## src/rtl/keypad_encoder.sv

```systemverilog
// keypad_encoder: scans a 5x4 keypad, debounces press/release and emits one-cycle key strobes.
// Optional auto-repeat of a held key (REPEAT state) is compiled in with `define KEY_REPEAT_EN.
`timescale 1ns/1ps
module keypad_encoder #(
  parameter int unsigned SCAN_DIV     = 1000,
  parameter int unsigned DEBOUNCE_CNT = 50000,
  parameter int unsigned REPEAT_DELAY = 25000000,
  parameter int unsigned REPEAT_RATE  = 5000000
) (
  input  logic       clock,
  input  logic       reset,
  output logic [4:0] row_drive,
  input  logic [3:0] col_sense,
  output logic       dig_in,
  output logic       op_in,
  output logic       sub_in,
  output logic       ex_in,
  output logic       bksp_in,
  output logic       reset_in,
  output logic       MS_in,
  output logic       MR_in,
  output logic       MC_in,
  output logic [3:0] digit,
  output logic [1:0] op_code,
  output logic [4:0] key_code
);

  localparam int unsigned NUM_ROWS = 5;
  localparam int unsigned MAX_A    = (SCAN_DIV > DEBOUNCE_CNT) ? SCAN_DIV : DEBOUNCE_CNT;
  localparam int unsigned MAX_B    = (REPEAT_DELAY > REPEAT_RATE) ? REPEAT_DELAY : REPEAT_RATE;
  localparam int unsigned CNT_MAX  = (MAX_A > MAX_B) ? MAX_A : MAX_B;
  localparam int unsigned CW       = $clog2(CNT_MAX + 1);

  localparam int unsigned NUM_ST  = 9;
  localparam int unsigned ST_DIG  = 8;
  localparam int unsigned ST_OP   = 7;
  localparam int unsigned ST_SUB  = 6;
  localparam int unsigned ST_EX   = 5;
  localparam int unsigned ST_BKSP = 4;
  localparam int unsigned ST_CLR  = 3;
  localparam int unsigned ST_MS   = 2;
  localparam int unsigned ST_MR   = 1;
  localparam int unsigned ST_MC   = 0;

  typedef enum logic [2:0] {
    SCAN,
    DEB_PRESS,
    EMIT,
    HOLD,
    DEB_REL
`ifdef KEY_REPEAT_EN
    , REPEAT
`endif
  } state_t;

  state_t              state;
  logic [3:0]          col_meta;
  logic [3:0]          col_sync;
  logic [2:0]          row;
  logic [1:0]          col;
  logic [CW-1:0]       div_cnt;
  logic [CW-1:0]       deb_cnt;
  logic [NUM_ST-1:0]   strobe_q;

  logic                any_low_c;
  logic                all_high_c;
  logic [1:0]          low_col_c;
  logic [2:0]          next_row_c;
  logic [4:0]          key_idx_c;
  logic [NUM_ST-1:0]   decode_c;
  logic [3:0]          digit_c;
  logic [1:0]          op_c;

`ifdef KEY_REPEAT_EN
  localparam logic [4:0] KEY_C = 5'd16;
  logic [CW-1:0] rep_cnt;
  logic          rep_first;
  logic [CW-1:0] rep_target_c;
  assign rep_target_c = rep_first ? CW'(REPEAT_DELAY - 1) : CW'(REPEAT_RATE - 1);
`endif

  function automatic logic [4:0] row_sel(input logic [2:0] r);
    row_sel = ~(5'b00001 << r);
  endfunction

  assign all_high_c = &col_sync;
  assign any_low_c  = ~all_high_c;
  assign next_row_c = (row == 3'(NUM_ROWS - 1)) ? 3'd0 : row + 3'd1;
  assign key_idx_c  = {row, col};

  // Lowest-index low column wins when several keys in the row are down.
  always_comb begin
    low_col_c = 2'd0;
    for (int i = 3; i >= 0; i--) begin
      if (!col_sync[i]) low_col_c = 2'(i);
    end
  end

  always_comb begin
    decode_c = '0;
    digit_c  = '0;
    op_c     = '0;
    case (key_idx_c)
      5'd0:  begin decode_c[ST_DIG] = 1'b1; digit_c = 4'd1; end
      5'd1:  begin decode_c[ST_DIG] = 1'b1; digit_c = 4'd2; end
      5'd2:  begin decode_c[ST_DIG] = 1'b1; digit_c = 4'd3; end
      5'd3:  begin decode_c[ST_OP]  = 1'b1; op_c    = 2'd0; end
      5'd4:  begin decode_c[ST_DIG] = 1'b1; digit_c = 4'd4; end
      5'd5:  begin decode_c[ST_DIG] = 1'b1; digit_c = 4'd5; end
      5'd6:  begin decode_c[ST_DIG] = 1'b1; digit_c = 4'd6; end
      5'd7:  begin decode_c[ST_OP]  = 1'b1; decode_c[ST_SUB] = 1'b1; op_c = 2'd1; end
      5'd8:  begin decode_c[ST_DIG] = 1'b1; digit_c = 4'd7; end
      5'd9:  begin decode_c[ST_DIG] = 1'b1; digit_c = 4'd8; end
      5'd10: begin decode_c[ST_DIG] = 1'b1; digit_c = 4'd9; end
      5'd11: begin decode_c[ST_OP]  = 1'b1; op_c    = 2'd2; end
      5'd12: decode_c[ST_MR] = 1'b1;
      5'd13: begin decode_c[ST_DIG] = 1'b1; digit_c = 4'd0; end
      5'd14: decode_c[ST_EX] = 1'b1;
      5'd15: begin decode_c[ST_OP]  = 1'b1; op_c    = 2'd3; end
      5'd16: decode_c[ST_CLR]  = 1'b1;
      5'd17: decode_c[ST_BKSP] = 1'b1;
      5'd18: decode_c[ST_MS]   = 1'b1;
      5'd19: decode_c[ST_MC]   = 1'b1;
      default: ;
    endcase
  end

  // Synchronizer resets to the released (all-high) level so reset never looks like a press.
  always_ff @(posedge clock or posedge reset) begin
    if (reset) begin
      col_meta  <= '1;
      col_sync  <= '1;
      state     <= SCAN;
      row       <= '0;
      col       <= '0;
      row_drive <= 5'b11110;
      div_cnt   <= '0;
      deb_cnt   <= '0;
      strobe_q  <= '0;
      digit     <= '0;
      op_code   <= '0;
      key_code  <= '0;
`ifdef KEY_REPEAT_EN
      rep_cnt   <= '0;
      rep_first <= 1'b0;
`endif
    end else begin
      col_meta <= col_sense;
      col_sync <= col_meta;
      strobe_q <= '0;
      case (state)
        SCAN: begin
          if (div_cnt == CW'(SCAN_DIV - 1)) begin
            div_cnt <= '0;
            if (any_low_c) begin
              col     <= low_col_c;
              deb_cnt <= '0;
              state   <= DEB_PRESS;
            end else begin
              row       <= next_row_c;
              row_drive <= row_sel(next_row_c);
            end
          end else begin
            div_cnt <= div_cnt + 1'b1;
          end
        end
        DEB_PRESS: begin
          if (col_sync[col]) begin
            state     <= SCAN;
            div_cnt   <= '0;
            row       <= next_row_c;
            row_drive <= row_sel(next_row_c);
          end else if (deb_cnt == CW'(DEBOUNCE_CNT)) begin
            state    <= EMIT;
            strobe_q <= decode_c;
            key_code <= key_idx_c;
            if (decode_c[ST_DIG]) digit   <= digit_c;
            if (decode_c[ST_OP])  op_code <= op_c;
          end else begin
            deb_cnt <= deb_cnt + 1'b1;
          end
        end
        EMIT: begin
          state <= HOLD;
`ifdef KEY_REPEAT_EN
          rep_cnt   <= CW'(1);
          rep_first <= 1'b1;
`endif
        end
        HOLD: begin
          if (all_high_c) begin
            state   <= DEB_REL;
            deb_cnt <= '0;
`ifdef KEY_REPEAT_EN
          end else if (key_idx_c != KEY_C && rep_cnt == rep_target_c) begin
            state    <= REPEAT;
            strobe_q <= decode_c;
          end else if (rep_cnt != '1) begin
            rep_cnt <= rep_cnt + 1'b1;
`endif
          end
        end
        DEB_REL: begin
          if (any_low_c) begin
            state <= HOLD;
          end else if (deb_cnt == CW'(DEBOUNCE_CNT)) begin
            state     <= SCAN;
            div_cnt   <= '0;
            row       <= next_row_c;
            row_drive <= row_sel(next_row_c);
          end else begin
            deb_cnt <= deb_cnt + 1'b1;
          end
        end
`ifdef KEY_REPEAT_EN
        REPEAT: begin
          state     <= HOLD;
          rep_cnt   <= CW'(1);
          rep_first <= 1'b0;
        end
`endif
        default: state <= SCAN;
      endcase
    end
  end

  assign dig_in   = strobe_q[ST_DIG];
  assign op_in    = strobe_q[ST_OP];
  assign sub_in   = strobe_q[ST_SUB];
  assign ex_in    = strobe_q[ST_EX];
  assign bksp_in  = strobe_q[ST_BKSP];
  assign reset_in = strobe_q[ST_CLR];
  assign MS_in    = strobe_q[ST_MS];
  assign MR_in    = strobe_q[ST_MR];
  assign MC_in    = strobe_q[ST_MC];

endmodule

```

## config.mk

```make
export PLATFORM = ihp-sg13g2
export DESIGN_NAME = keypad_encoder
export DESIGN_NICKNAME = d
export VERILOG_FILES = /design/src/rtl/keypad_encoder.sv
export SDC_FILE = /design/constraint.sdc
export NUM_CORES = 1
export LEC_CHECK = 0
export BUFFER_PORTS_ARGS = -buffer_cell sg13g2_buf_2
export CAP_MARGIN = 20
export CORE_ASPECT_RATIO = 0.8
export CORE_UTILIZATION = 65
export DETAILED_ROUTE_END_ITERATION = 7
export HOLD_SLACK_MARGIN = 0.15
export PLACE_DENSITY = 0.87
export REMOVE_ABC_BUFFERS = 1
export SLEW_MARGIN = 20
export SYNTH_ARGS = -nofsm -noshare
export SYNTH_HDL_FRONTEND = slang
export SYNTH_SLANG_ARGS = --single-unit
```

## constraint.sdc

```tcl
create_clock -name clock -period 4.4 [get_ports clock]
set_input_delay 0.88 -clock clock [delete_from_list [all_inputs] [get_ports clock]]
set_output_delay 0.88 -clock clock [all_outputs]
set_load 0.02 [all_outputs]
```

Yosys cells after proc, flatten, opt, wreduce, memory -nomap -nowiden. Index checks and enable logic that the tools add are counted.

Mux-type cells: 53. Add/sub/neg operators: 3. Bitwise logic cells: 3. Equal/unequal tests: 36. Shifts and indexed selects: 1. Reductions and logical operators: 15. Order comparisons: 1.

Operators by type and width (number): 25-bit two-way mux (10); 25-bit case mux with 4 select lines (1); 25-bit case mux with 3 select lines (1); 25-bit by 1-bit adder with 25-bit output (second input constant) (2); 5-bit by 4-bit == test with 1-bit output (second input constant) (8); 3-bit two-way mux (13); 4-bit case mux with 9 select lines (1); 9-bit two-way mux (3); 25-bit by 10-bit == test with 1-bit output (second input constant) (1); 25-bit by 16-bit == test with 1-bit output (second input constant) (1); 5-bit two-way mux (5); 5-bit by 3-bit == test with 1-bit output (second input constant) (4); 5-bit == test (second input constant) (4); 2-bit inequality test (second input constant) (8); 4-bit AND reduction (4); 3-bit case mux with 5 select lines (1); 5-bit case mux with 3 select lines (1); 6-bit AND reduction (2); 5-bit by 2-bit == test with 1-bit output (second input constant) (2); 1-bit two-way mux (10); 10-bit OR reduction (1); 3-bit case mux with 3 select lines (1); 2-bit two-way mux (4); 3-bit by 2-bit == test with 1-bit output (second input constant) (2); other kinds (18) (22).

Input port bits: 6. Bits in registers: 91. Logic and storage cells: 124.

Longest topological paths before layout. Gate-level depths: netlist of the first run.

Depth after elaboration: 7. Gate-level depth with buffers: 10. Mapped depth without buffers: 6.

Worst setup path after synthesis of the first run. Ideal clock, no wire load.

Kind: register to register. Start: register deb_cnt[1]. End: register strobe_q[2]. Required time: 4.263 ns. Setup slack: 2.844 ns. Arrival: 1.419 ns. Period minus slack after synthesis: 1.556 ns. Path buffers: 2. Cell stages (with the launch flop): 9. Path through: dfrbpq_1 -> buf_16 -> nor4_2 -> nand4_1 -> or2_1 -> buf_4 -> nor4_2 -> nand4_1 -> nor3_1.

Word-level cells in the longest chain between the ends: 4.

RTL lines: start, declared (RTL line 62) `logic [CW-1:0] deb_cnt;`; start signal, assigned (RTL line 180) `deb_cnt <= deb_cnt + 1'b1;`; start signal, assigned (RTL line 212) `deb_cnt <= deb_cnt + 1'b1;`; 25-bit by 16-bit == test with 1-bit output (RTL line 173) `end else if (deb_cnt == CW'(DEBOUNCE_CNT)) begin`; 9-bit two-way mux (RTL line 173); 9-bit two-way mux (RTL line 168) `if (col_sync[col]) begin`; 9-bit two-way mux (RTL line 151) `case (state)`; end signal, assigned (RTL line 175) `strobe_q <= decode_c;`; end, declared (RTL line 63) `logic [NUM_ST-1:0] strobe_q;`.

No other way between the ends. A chain may end at the register's enable or synchronous reset.

Worst setup path after layout of the first run.
Start: register deb_cnt[0]. End: register deb_cnt[24].

Word-level cells in the longest chain between the ends: 4. Elaborated cells on any way between the ends: 6. Classes of those cells: 1 x add/sub; 1 x eq/ne; 4 x mux.

RTL lines (RTL line): 25-bit by 1-bit adder with 25-bit output / 25-bit by 16-bit == test with 1-bit output (equally long branches); 25-bit two-way mux (*) (173, 206); 25-bit two-way mux (on tied branches) (204, 168); 25-bit case mux with 4 select lines (*) (151).

Every way passes the cells marked *; elsewhere a longest branch is shown, timed or not. The select of a mux whose other input is x is not followed.

==> reports/qor.yml, run 1 <==
status: "complete, but fails checks"
failed_checks: "fanout limit"
path_class: "reg2reg"
insertion_delay_ps: 340
avgRoutedWirePerCell_um: 26.4
grt_pass1_wl_mm: 26.4
ys_types: 32
post-route-drc-count: 0
slew_viol_final: 0
antenna_found_initial: 0
nets: 617
cts_htree_levels: 4
cts_resized: 0
start_util_pct: 67.7
gr-total-overflow: 0
vias: 4342
min_period_over_period_pct: 45.6
grt_usage_pct: 9.62
path_clk_slew_ps: 40
yosys_warnings: 1
synth.avg_cell_area_um2: 16.0
cp.arrival_ps: 2220
netlist.area_leader.share_pct: 49.1
syn_to_final_growth_pct: 4.75
gp_congestion: 0.472
num_io_pins: 31
total_power_mw: 1.63
yosys.area.top_type: "dfrbpq_1"
grt_pass1_vias: 4170
layout_setup_ws_ps: 2390
synth_ff_type: "dfrbpq_1"
cp-end-kind: "flop"
worstPathRequired_ps: 4610
firstDrtPassIters: 5
tritoncts: "built"
die_width_um: 167
cts_buffer_depth: 2
initialDrtViolationCount: 396
numPortBuffers: 30
relSlewSlack_pct: 79.1
crit_path_start_kind: "flop"
finalSetupTns_ps: 0
pre_cts_ws_ps: 2250
grt_start_max_net_pins: 17
yosysMostFrequentCell: "dfrbpq_1"
drt-vias-per-instance: 7.07
netlist_area_um2: 9080
hp-class: "reg2reg"
drive_gt1_share_pct: 10.1
finalHoldViolCount: 0
die_h_um: 141
stdcell_count: 614
cts_setup_buffers: 0
finClkSkew_ps: 3.28
finalWirelength_mm: 16.2
seq_area_frac_synth_pct: 49.1
worstMarginPinSlew_ps: 525
nWellTaps: 0
cts_sinks: 91
drv_fanout: 1
rows: 27
synth_common_cells: "91 x dfrbpq_1, 65 x o21ai_1, 46 x nor2_1, 43 x inv_1, 37 x a21oi_1"
place_inst: 592
dp_hpwl_mm: 12.0
ys_ff_latch: 91
cts_buffers: 17
detail-route-antenna-nets: 0
fp.dieArea_um2: 23500
rsz0062_at_grt: "no"
drv_cap: 0
ctsHoldBuffers: 0
max_freq_ghz: 0.498
antenna_cells: 0
p_leak_nw: 297
coreArea_um2: 13400
cp_max_fo: 8
finalSetupViolCount: 0
powerDensity_nw_per_um2: 171
fin_util_pct: 70.9
finalCriticalPeriod_ps: 2010
ir_drop_v: 0.00243
clockRootBuffer: "buf_4"
synth_cells: 568
synthTopCellsByArea: "dfrbpq_1 49%, o21ai_1 6.5%, a21oi_1 3.7%"
worst paths after layout:
kind	startpoint	end	slack [ps]	depth (start not counted)
min in group asynchronous	reset	deb_cnt[3]$_DFFE_PP0P_	840	2
worst min register to register	col_meta[1]$_DFF_PP1_	col_sync[1]$_DFF_PP1_	190	0
max in group asynchronous	reset	op_code[1]$_DFFE_PP0P_	2600	6
worst max-delay path	deb_cnt[0]$_DFFE_PP0P_	deb_cnt[24]$_DFFE_PP0P_	2390	7
worst max register to register	deb_cnt[0]$_DFFE_PP0P_	deb_cnt[24]$_DFFE_PP0P_	2390	7
worst min-delay path	col_meta[1]$_DFF_PP1_	col_sync[1]$_DFF_PP1_	190	0
kinds of logic after synthesis:
family	share of synthesized area [%]
compound gates	14.6
xor+xnor	0.479
buf+inv	9.11
flops	49.1
mux	3.70
simple gates	23.0
through the flow:
step	hold WS, ps	cell area, um2
floorplan	184	8520
global placement	185	9100
detailed placement	186	9100
CTS	196	9510
global route	201	9510
finish	195	9510
state kept, by name (all words and copies together) (netlist names):
name       cells
col            2
col_meta       4
col_sync       4
deb_cnt       25
digit          4
div_cnt       25
key_code       5
op_code        2
row            3
row_drive      5
state          3
strobe_q       9
cell usage in the layout, fill, tap and decap left out, drive strengths merged, types with 2 or more instances in the layout:
cell / n
xor2: 2
o21ai: 65
nor4: 16
nor2b: 6
dfrbpq: 91
mux2: 18
and3: 6
and4: 7
a22oi: 23
or4: 2
nand2: 35
a21oi: 37
and2: 14
inv: 52
nor2: 46
or2: 6
nand3b: 2
buf: 89
nand3: 31
nand4: 21
a21o: 12
nand2b: 7
nor3: 24
critical path, stage by stage, from the launching register on:
cell	delay [ps]
dfrbpq_1	180
buf_1	170
nand4_1	330
nor4_1	530
and4_1	370
and4_1	190
a22oi_1	60
o21ai_1	50
report_power, final:
group          internal (mW)  switching [mW]  total, mW
Combinational        0.00418          0.0129     0.0172
Clock                  0.278           0.214      0.492
Sequential              1.11         0.00192       1.12
cell type report:
cell class / count / area, um2
timing repair buffer: 72 / 577
inverter: 47 / 263
fill: 613 / 3910
multi-input combinational: 382 / 3800
clock inverter: 5 / 27.2
sequential: 91 / 4460
clock buffer: 17 / 392
metal layers:
metal	track usage (%)	vias to the layer above	wire length, um
Metal3	13.9	233	6770
Metal2	25.8	1948	8280
Metal5	0	-	23
Metal4	0.457	6	1140
Metal1	-	2155	-
Power figures use the tool's default switching activity.
==> run 2: changes to the inputs <==
Settings changed: CORE_UTILIZATION 65 to 55, PLACE_DENSITY 0.87 to 0.78.
Clock period 4.4 ns to 1.62 ns, I/O delays scaled along.
==> reports/qor.yml, run 2 (same netlist as run 1, synthesis figures left out) <==
syn_to_final_growth_pct: 13.6  # was 4.75%
cts_buffers: 17  # unchanged
gr-total-overflow: 0  # unchanged
layout_setup_ws_ps: 111  # was 2390 ps
tritoncts: "built"  # unchanged
rows: 30  # was 27
finalHoldViolCount: 0  # unchanged
nets: 658  # was 617
top_regs: "deb_cnt x25, div_cnt x25, strobe_q x9"  # unchanged
path_class: "reg2reg"  # unchanged
slew_viol_final: 0  # unchanged
dp_hpwl_mm: 12.3  # was 12.0 mm
finalSetupTns_ps: 0  # unchanged
path_clk_slew_ps: 30  # was 40 ps
clockRootBuffer: "buf_8"  # was buf_4
placed_area_um2: 9360  # was 9100 um2
ir_drop_v: 0.00653  # was 0.00243 V
p_seq_share_pct: 57.6  # was 68.7%
min_period_over_period_pct: 93.1  # was 45.6%
status: "complete, but fails checks"  # unchanged
nWellTaps: 0  # unchanged
total_power_mw: 5.27  # was 1.63 mW
hold_path_end: "col_sync[1]$_DFF_PP1_"  # unchanged
cts_htree_levels: 4  # unchanged
crit_chain: "buf_1 > nand2b_1 > a21oi_1 > buf_1 > a21oi_1 > o21ai_1 > o21ai_1"  # was buf_1 > nand4_1 > nor4_1 > and4_1 > and4_1 > a22oi_1 > o21ai_1
fillCellCount: 777  # was 613
post-route-drc-count: 0  # unchanged
cp-end-kind: "flop"  # unchanged
design_area_um2: 10300  # was 9510 um2
final_common_cell: "dfrbpq_1"  # unchanged
max_freq_ghz: 0.663  # was 0.498 GHz
swShare_pct: 13.8  # was 14.1%
p_sw_mw: 0.728  # was 0.229 mW
detail-route-antenna-nets: 0  # unchanged
drt-vias-per-instance: 6.80  # was 7.07
die_h_um: 150  # was 141 um
cp.arrival_ps: 1680  # was 2220 ps
drive_gt1_share_pct: 12.2  # was 10.1%
grt_pass1_wl_mm: 27.1  # was 26.4 mm
numPortBuffers: 30  # unchanged
min-delay-start: "col_meta[1]$_DFF_PP1_"  # unchanged
internal_power_mw: 4.54  # was 1.40 mW
critical_path_buf_inv_count: 2  # was 1
cp_top_family: "compound AO/OA/AOI/OAI gates"  # was simple AND/OR/NAND/NOR gates
drv_cap: 0  # unchanged
initialDrtViolationCount: 364  # was 396
rsz0062_at_grt: "no"  # unchanged
stdcell_count: 655  # was 614
num_io_pins: 31  # unchanged
antenna_cells: 0  # unchanged
avgRoutedWirePerCell_um: 25.7  # was 26.4 um
multi_input_area_um2: 3850  # was 3800 um2
reg2reg_depth: 7  # unchanged
finalWirelength_mm: 16.8  # was 16.2 mm
gp_congestion: 0.476  # was 0.472
place_inst: 622  # was 592
final_cell_mix: "91 x dfrbpq_1, 67 x buf_1, 65 x o21ai_1, 48 x inv_1, 45 x nor2_1"  # was 91 x dfrbpq_1, 65 x o21ai_1, 48 x inv_1, 46 x nor2_1, 42 x buf_1
die_width_um: 179  # was 167 um
cts_buffer_depth: 2  # unchanged
start_util_pct: 56.0  # was 67.7%
fp.dieArea_um2: 26800  # was 23500 um2
crit_path_start_kind: "flop"  # unchanged
hold_slack_ps: 192  # was 195 ps
firstDrtPassIters: 5  # unchanged
worstMarginPinSlew_ps: 415  # was 525 ps
fin_util_pct: 63.6  # was 70.9%
relSlewSlack_pct: 83.4  # was 79.1%
vias: 4452  # was 4342
worstReg2RegStart: "state[0]$_DFFE_PP0P_"  # was deb_cnt[0]$_DFFE_PP0P_
pre_cts_ws_ps: -36.7  # was 2250 ps
slowest_delay_ps: 370  # was 530 ps
finalCriticalPeriod_ps: 1510  # was 2010 ps
grt_start_max_net_pins: 17  # unchanged
r2r_end: "div_cnt[11]$_DFFE_PP0P_"  # was deb_cnt[24]$_DFFE_PP0P_
finalSetupViolCount: 0  # unchanged
min_path_cells: 0  # unchanged
pwr-share-comb_pct: 1.1  # about the same
coreArea_um2: 16200  # was 13400 um2
worstPathRequired_ps: 1790  # was 4610 ps
insertion_delay_ps: 290  # was 340 ps
clkPwrFrac_pct: 41.2  # was 30.3%
failed_checks: "fanout limit"  # unchanged
drv_fanout: 1  # unchanged
rrSetupSlack_ps: 110  # was 2390 ps
p_leak_nw: 440  # was 297 nW
grt_usage_pct: 8.70  # was 9.62%
seqCellArea_um2: 4460  # unchanged
hp-class: "reg2reg"  # unchanged
crit_cells: 7  # unchanged
cts_sinks: 91  # unchanged
cp_max_fo: 8  # unchanged
finClkSkew_ps: 8.76  # was 3.28 ps
critPathSlowestCell: "a21oi_1"  # was nor4_1
powerDensity_nw_per_um2: 510  # was 171 nW/um2
antenna_found_initial: 0  # unchanged
grt_pass1_vias: 4291  # was 4170
-- run 2: changes by cell type in the layout (fill, tap and decap cells not counted), moves of 2 or more --
cell	change
buf_2	+7
nor4_2	+3
nor4_1	-3
buf_4	+2
buf_1	+25
buf_8	-13
buf_16	+16
dlygate4sd3_1	+4
-- run 2: worst max-delay path by stage --
stage / startpoint / end / slack [ps]
3_5_place_dp: deb_cnt[8]$_DFFE_PP0P_ / div_cnt[4]$_DFFE_PP0P_ / -40
4_1_cts: deb_cnt[8]$_DFFE_PP0P_ / strobe_q[2]$_DFF_PP0_ / 5
6_report: state[0]$_DFFE_PP0P_ / div_cnt[11]$_DFFE_PP0P_ / 110
3_3_place_gp: deb_cnt[8]$_DFFE_PP0P_ / div_cnt[18]$_DFFE_PP0P_ / 50
2_1_floorplan: reset / col[0]$_DFFE_PP0P_ / -480
5_1_grt: deb_cnt[8]$_DFFE_PP0P_ / div_cnt[3]$_DFFE_PP0P_ / 0.4
-- run 2: layer usage --
metal	track usage [%]	wire [um]	share of wire [%]
Metal2	22.7	8700	52
Metal5	0	79	0.47
Metal4	0.308	1110	6.6
Metal3	12.9	6950	41
-- run 2: cell type report --
class                   count  area share [%]
inverters                  47            2.55
clock buffers              17            7.26
multi-input cells         382            37.3
flip-flops and latches     91            43.2
repair buffers            113            9.47
clock inverters             5           0.264
-- run 2: repair_timing --
item	4_1_cts	5_1_grt
gates cloned	0	0
setup endpoints to repair	9	46
hold buffers	4	0
hold endpoints to repair	4	0
setup buffers	0	7
pin swaps	0	4
resized for setup	1	6
-- run 2: power groups by stage --
| stage | logic, mW | clock network, mW | registers [mW] |
|---|---|---|---|
| after detailed placement | 0.0542 | 0 | 3.06 |
| after CTS | 0.0606 | 2.20 | 3.04 |
| after global placement | 0.0529 | 0 | 3.06 |
| after floorplan | 0.0260 | 0 | 3.07 |
| final | 0.0598 | 2.17 | 3.04 |
| after global routing | 0.0661 | 2.28 | 3.04 |
==> run 3: changes to the inputs <==
Settings changed: CORE_UTILIZATION 55 to 35, MAX_ROUTING_LAYER from default to Metal4, PLACE_DENSITY 0.78 to default.
==> reports/qor.yml, run 3 (same netlist as run 1, synthesis figures left out) <==
status: "complete, but fails checks"  # unchanged
failed_checks: "fanout limit"  # unchanged
hp-class: "reg2reg"  # unchanged
wl_metal2_mm: 8.33  # was 8.70 mm
grt_pass1_wl_mm: 26.5  # was 27.1 mm
r2r_end: "div_cnt[20]$_DFFE_PP0P_"  # was div_cnt[11]$_DFFE_PP0P_
crit_chain: "nor4_2 > nand4_1 > buf_4 > buf_1 > nor3_2 > a21oi_1 > buf_4 > buf_1 > a21o_1 > a21o_1"  # was buf_1 > nand2b_1 > a21oi_1 > buf_1 > a21oi_1 > o21ai_1 > o21ai_1
tritoncts: "built"  # unchanged
finalCriticalPeriod_ps: 1510  # about the same
finalHoldViolCount: 0  # unchanged
coreArea_um2: 25100  # was 16200 um2
antenna_cells: 0  # unchanged
die_width_um: 215  # was 179 um
cp_max_fo: 8  # unchanged
syn_to_final_growth_pct: 13.5  # was 13.6%
cts_buffer_depth: 2  # unchanged
path_class: "reg2reg"  # unchanged
powerDensity_nw_per_um2: 510  # about the same
wl_metal3_mm: 7.22  # was 6.95 mm
min_period_over_period_pct: 93.0  # was 93.1%
relSlewSlack_pct: 88.3  # was 83.4%
finalWirelength_mm: 16.0  # was 16.8 mm
drive_gt1_share_pct: 12.1  # was 12.2%
rrSetupSlack_ps: 110  # about the same
fp.dieArea_um2: 38500  # was 26800 um2
worstReg2RegStart: "deb_cnt[1]$_DFFE_PP0P_"  # was state[0]$_DFFE_PP0P_
avgRoutedWirePerCell_um: 24.6  # was 25.7 um
grt_start_max_net_pins: 17  # unchanged
grt_usage_pct: 8.00  # was 8.70%
numPortBuffers: 30  # unchanged
worstMarginPinSlew_ps: 293  # was 415 ps
final_cell_mix: "88 x dfrbpq_1, 66 x buf_1, 65 x o21ai_1, 48 x inv_1, 46 x nor2_1"  # was 91 x dfrbpq_1, 67 x buf_1, 65 x o21ai_1, 48 x inv_1, 45 x nor2_1
gp_congestion: 0.539  # was 0.476
drv_cap: 0  # unchanged
cts_buffers: 17  # unchanged
cp.arrival_ps: 1680  # about the same
num_io_pins: 31  # unchanged
hold_path_end: "col_sync[0]$_DFF_PP1_"  # was col_sync[1]$_DFF_PP1_
drt-vias-per-instance: 6.54  # was 6.80
detail-route-antenna-nets: 0  # unchanged
rows: 37  # was 30
cts_sinks: 91  # unchanged
reg2reg_depth: 10  # was 7
grt_pass1_vias: 4264  # was 4291
initialDrtViolationCount: 298  # was 364
post-route-drc-count: 0  # unchanged
cp-end-kind: "flop"  # unchanged
dp_hpwl_mm: 12.2  # was 12.3 mm
ir_drop_v: 0.0113  # was 0.00653 V
firstDrtPassIters: 4  # was 5
nWellTaps: 0  # unchanged
final_common_cell: "dfrbpq_1"  # unchanged
finalSetupTns_ps: 0  # unchanged
max_freq_ghz: 0.664  # was 0.663 GHz
drv_fanout: 1  # unchanged
p_leak_nw: 981  # was 440 nW
worstPathRequired_ps: 1790  # about the same
crit_path_start_kind: "flop"  # unchanged
start_util_pct: 36.2  # was 56.0%
wl_metal4_um: 486  # was 1.11 mm
finClkSkew_ps: 13.8  # was 8.76 ps
insertion_delay_ps: 300  # was 290 ps
vias: 4266  # was 4452
gr-total-overflow: 0  # unchanged
rsz0062_at_grt: "no"  # unchanged
cts_htree_levels: 4  # unchanged
placed_area_um2: 9370  # was 9360 um2
top_regs: "deb_cnt x25, div_cnt x25, strobe_q x9"  # unchanged
path_clk_slew_ps: 30  # about the same
antenna_found_initial: 0  # unchanged
min-delay-start: "col_meta[0]$_DFF_PP1_"  # was col_meta[1]$_DFF_PP1_
design_area_um2: 10300  # about the same
slowest_delay_ps: 210  # was 370 ps
die_h_um: 179  # was 150 um
critPathSlowestCell: "dfrbpq_2"  # was a21oi_1
slew_viol_final: 0  # unchanged
nets: 655  # was 658
finalSetupViolCount: 0  # unchanged
min_path_cells: 0  # unchanged
clockRootBuffer: "buf_8"  # unchanged
[run 3: cell count changes in the layout (fill, tap and decap cells not counted), sizes merged]
cell  delta
buf      -3
[run 3: routing by layer]
| metal | global-route usage (%) | vias up | share of wire, % |
|---|---|---|---|
| Metal1 | - | 2222 | - |
| Metal2 | 14.0 | 1948 | 52 |
| Metal3 | 9.56 | 96 | 45 |
| Metal4 | 0 | 0 | 3.0 |
| Metal5 | - | - | 0 |
[run 3: critical path: cells and delay by family, from the launching register on]
family	cells	cell delay (ps)
compound gates	3	310
simple gates	3	430
flops	1	210
buf+inv	4	450
[run 3: final cells by class]
class,count,area (um2)
multi-input combinational,382,3840
sequential,91,4460
timing repair buffer,110,967
fill,1555,14800
clock buffer,17,749
inverter,47,263
clock inverter,5,27.2
[run 3: through the flow]
step,utilization [%],total power [mW],hold slack [ps],cells,setup slack [ps]
2_1_floorplan,-,3.10,184,520,-483
3_3_place_gp,37.3,3.11,186,622,63.8
3_5_place_dp,37.3,3.11,186,622,-13.5
4_1_cts,40.7,5.30,194,649,24.4
5_1_grt,41.1,5.39,195,652,35.0
6_report,41.1,5.26,193,652,113
[run 3: where the power goes]
group	internal, mW	switching, mW
Sequential	3.03	0.00428
Combinational	0.0179	0.0352
Clock	1.49	0.681
Total	4.54	0.720
[run 3: worst max-delay path by stage]
stage / depth (start not counted) / start / end / slack [ps]
floorplan: 1 / reset / col[0]$_DFFE_PP0P_ / -480
global placement: 8 / deb_cnt[1]$_DFFE_PP0P_ / row[0]$_DFFE_PP0P_ / 60
detailed placement: 9 / deb_cnt[1]$_DFFE_PP0P_ / div_cnt[16]$_DFFE_PP0P_ / -10
CTS: 8 / div_cnt[21]$_DFFE_PP0P_ / deb_cnt[2]$_DFFE_PP0P_ / 20
global route: 10 / deb_cnt[1]$_DFFE_PP0P_ / div_cnt[20]$_DFFE_PP0P_ / 30
finish: 10 / deb_cnt[1]$_DFFE_PP0P_ / div_cnt[20]$_DFFE_PP0P_ / 110
[run 3: timing repair]
action / in CTS / in global routing
endpoints found under the hold margin: 4 / 0
setup buffers: 1 / 3
hold buffers: 4 / 0
pin swaps: 1 / 4
resized for setup: 0 / 10
setup endpoints to repair: 2 / 32
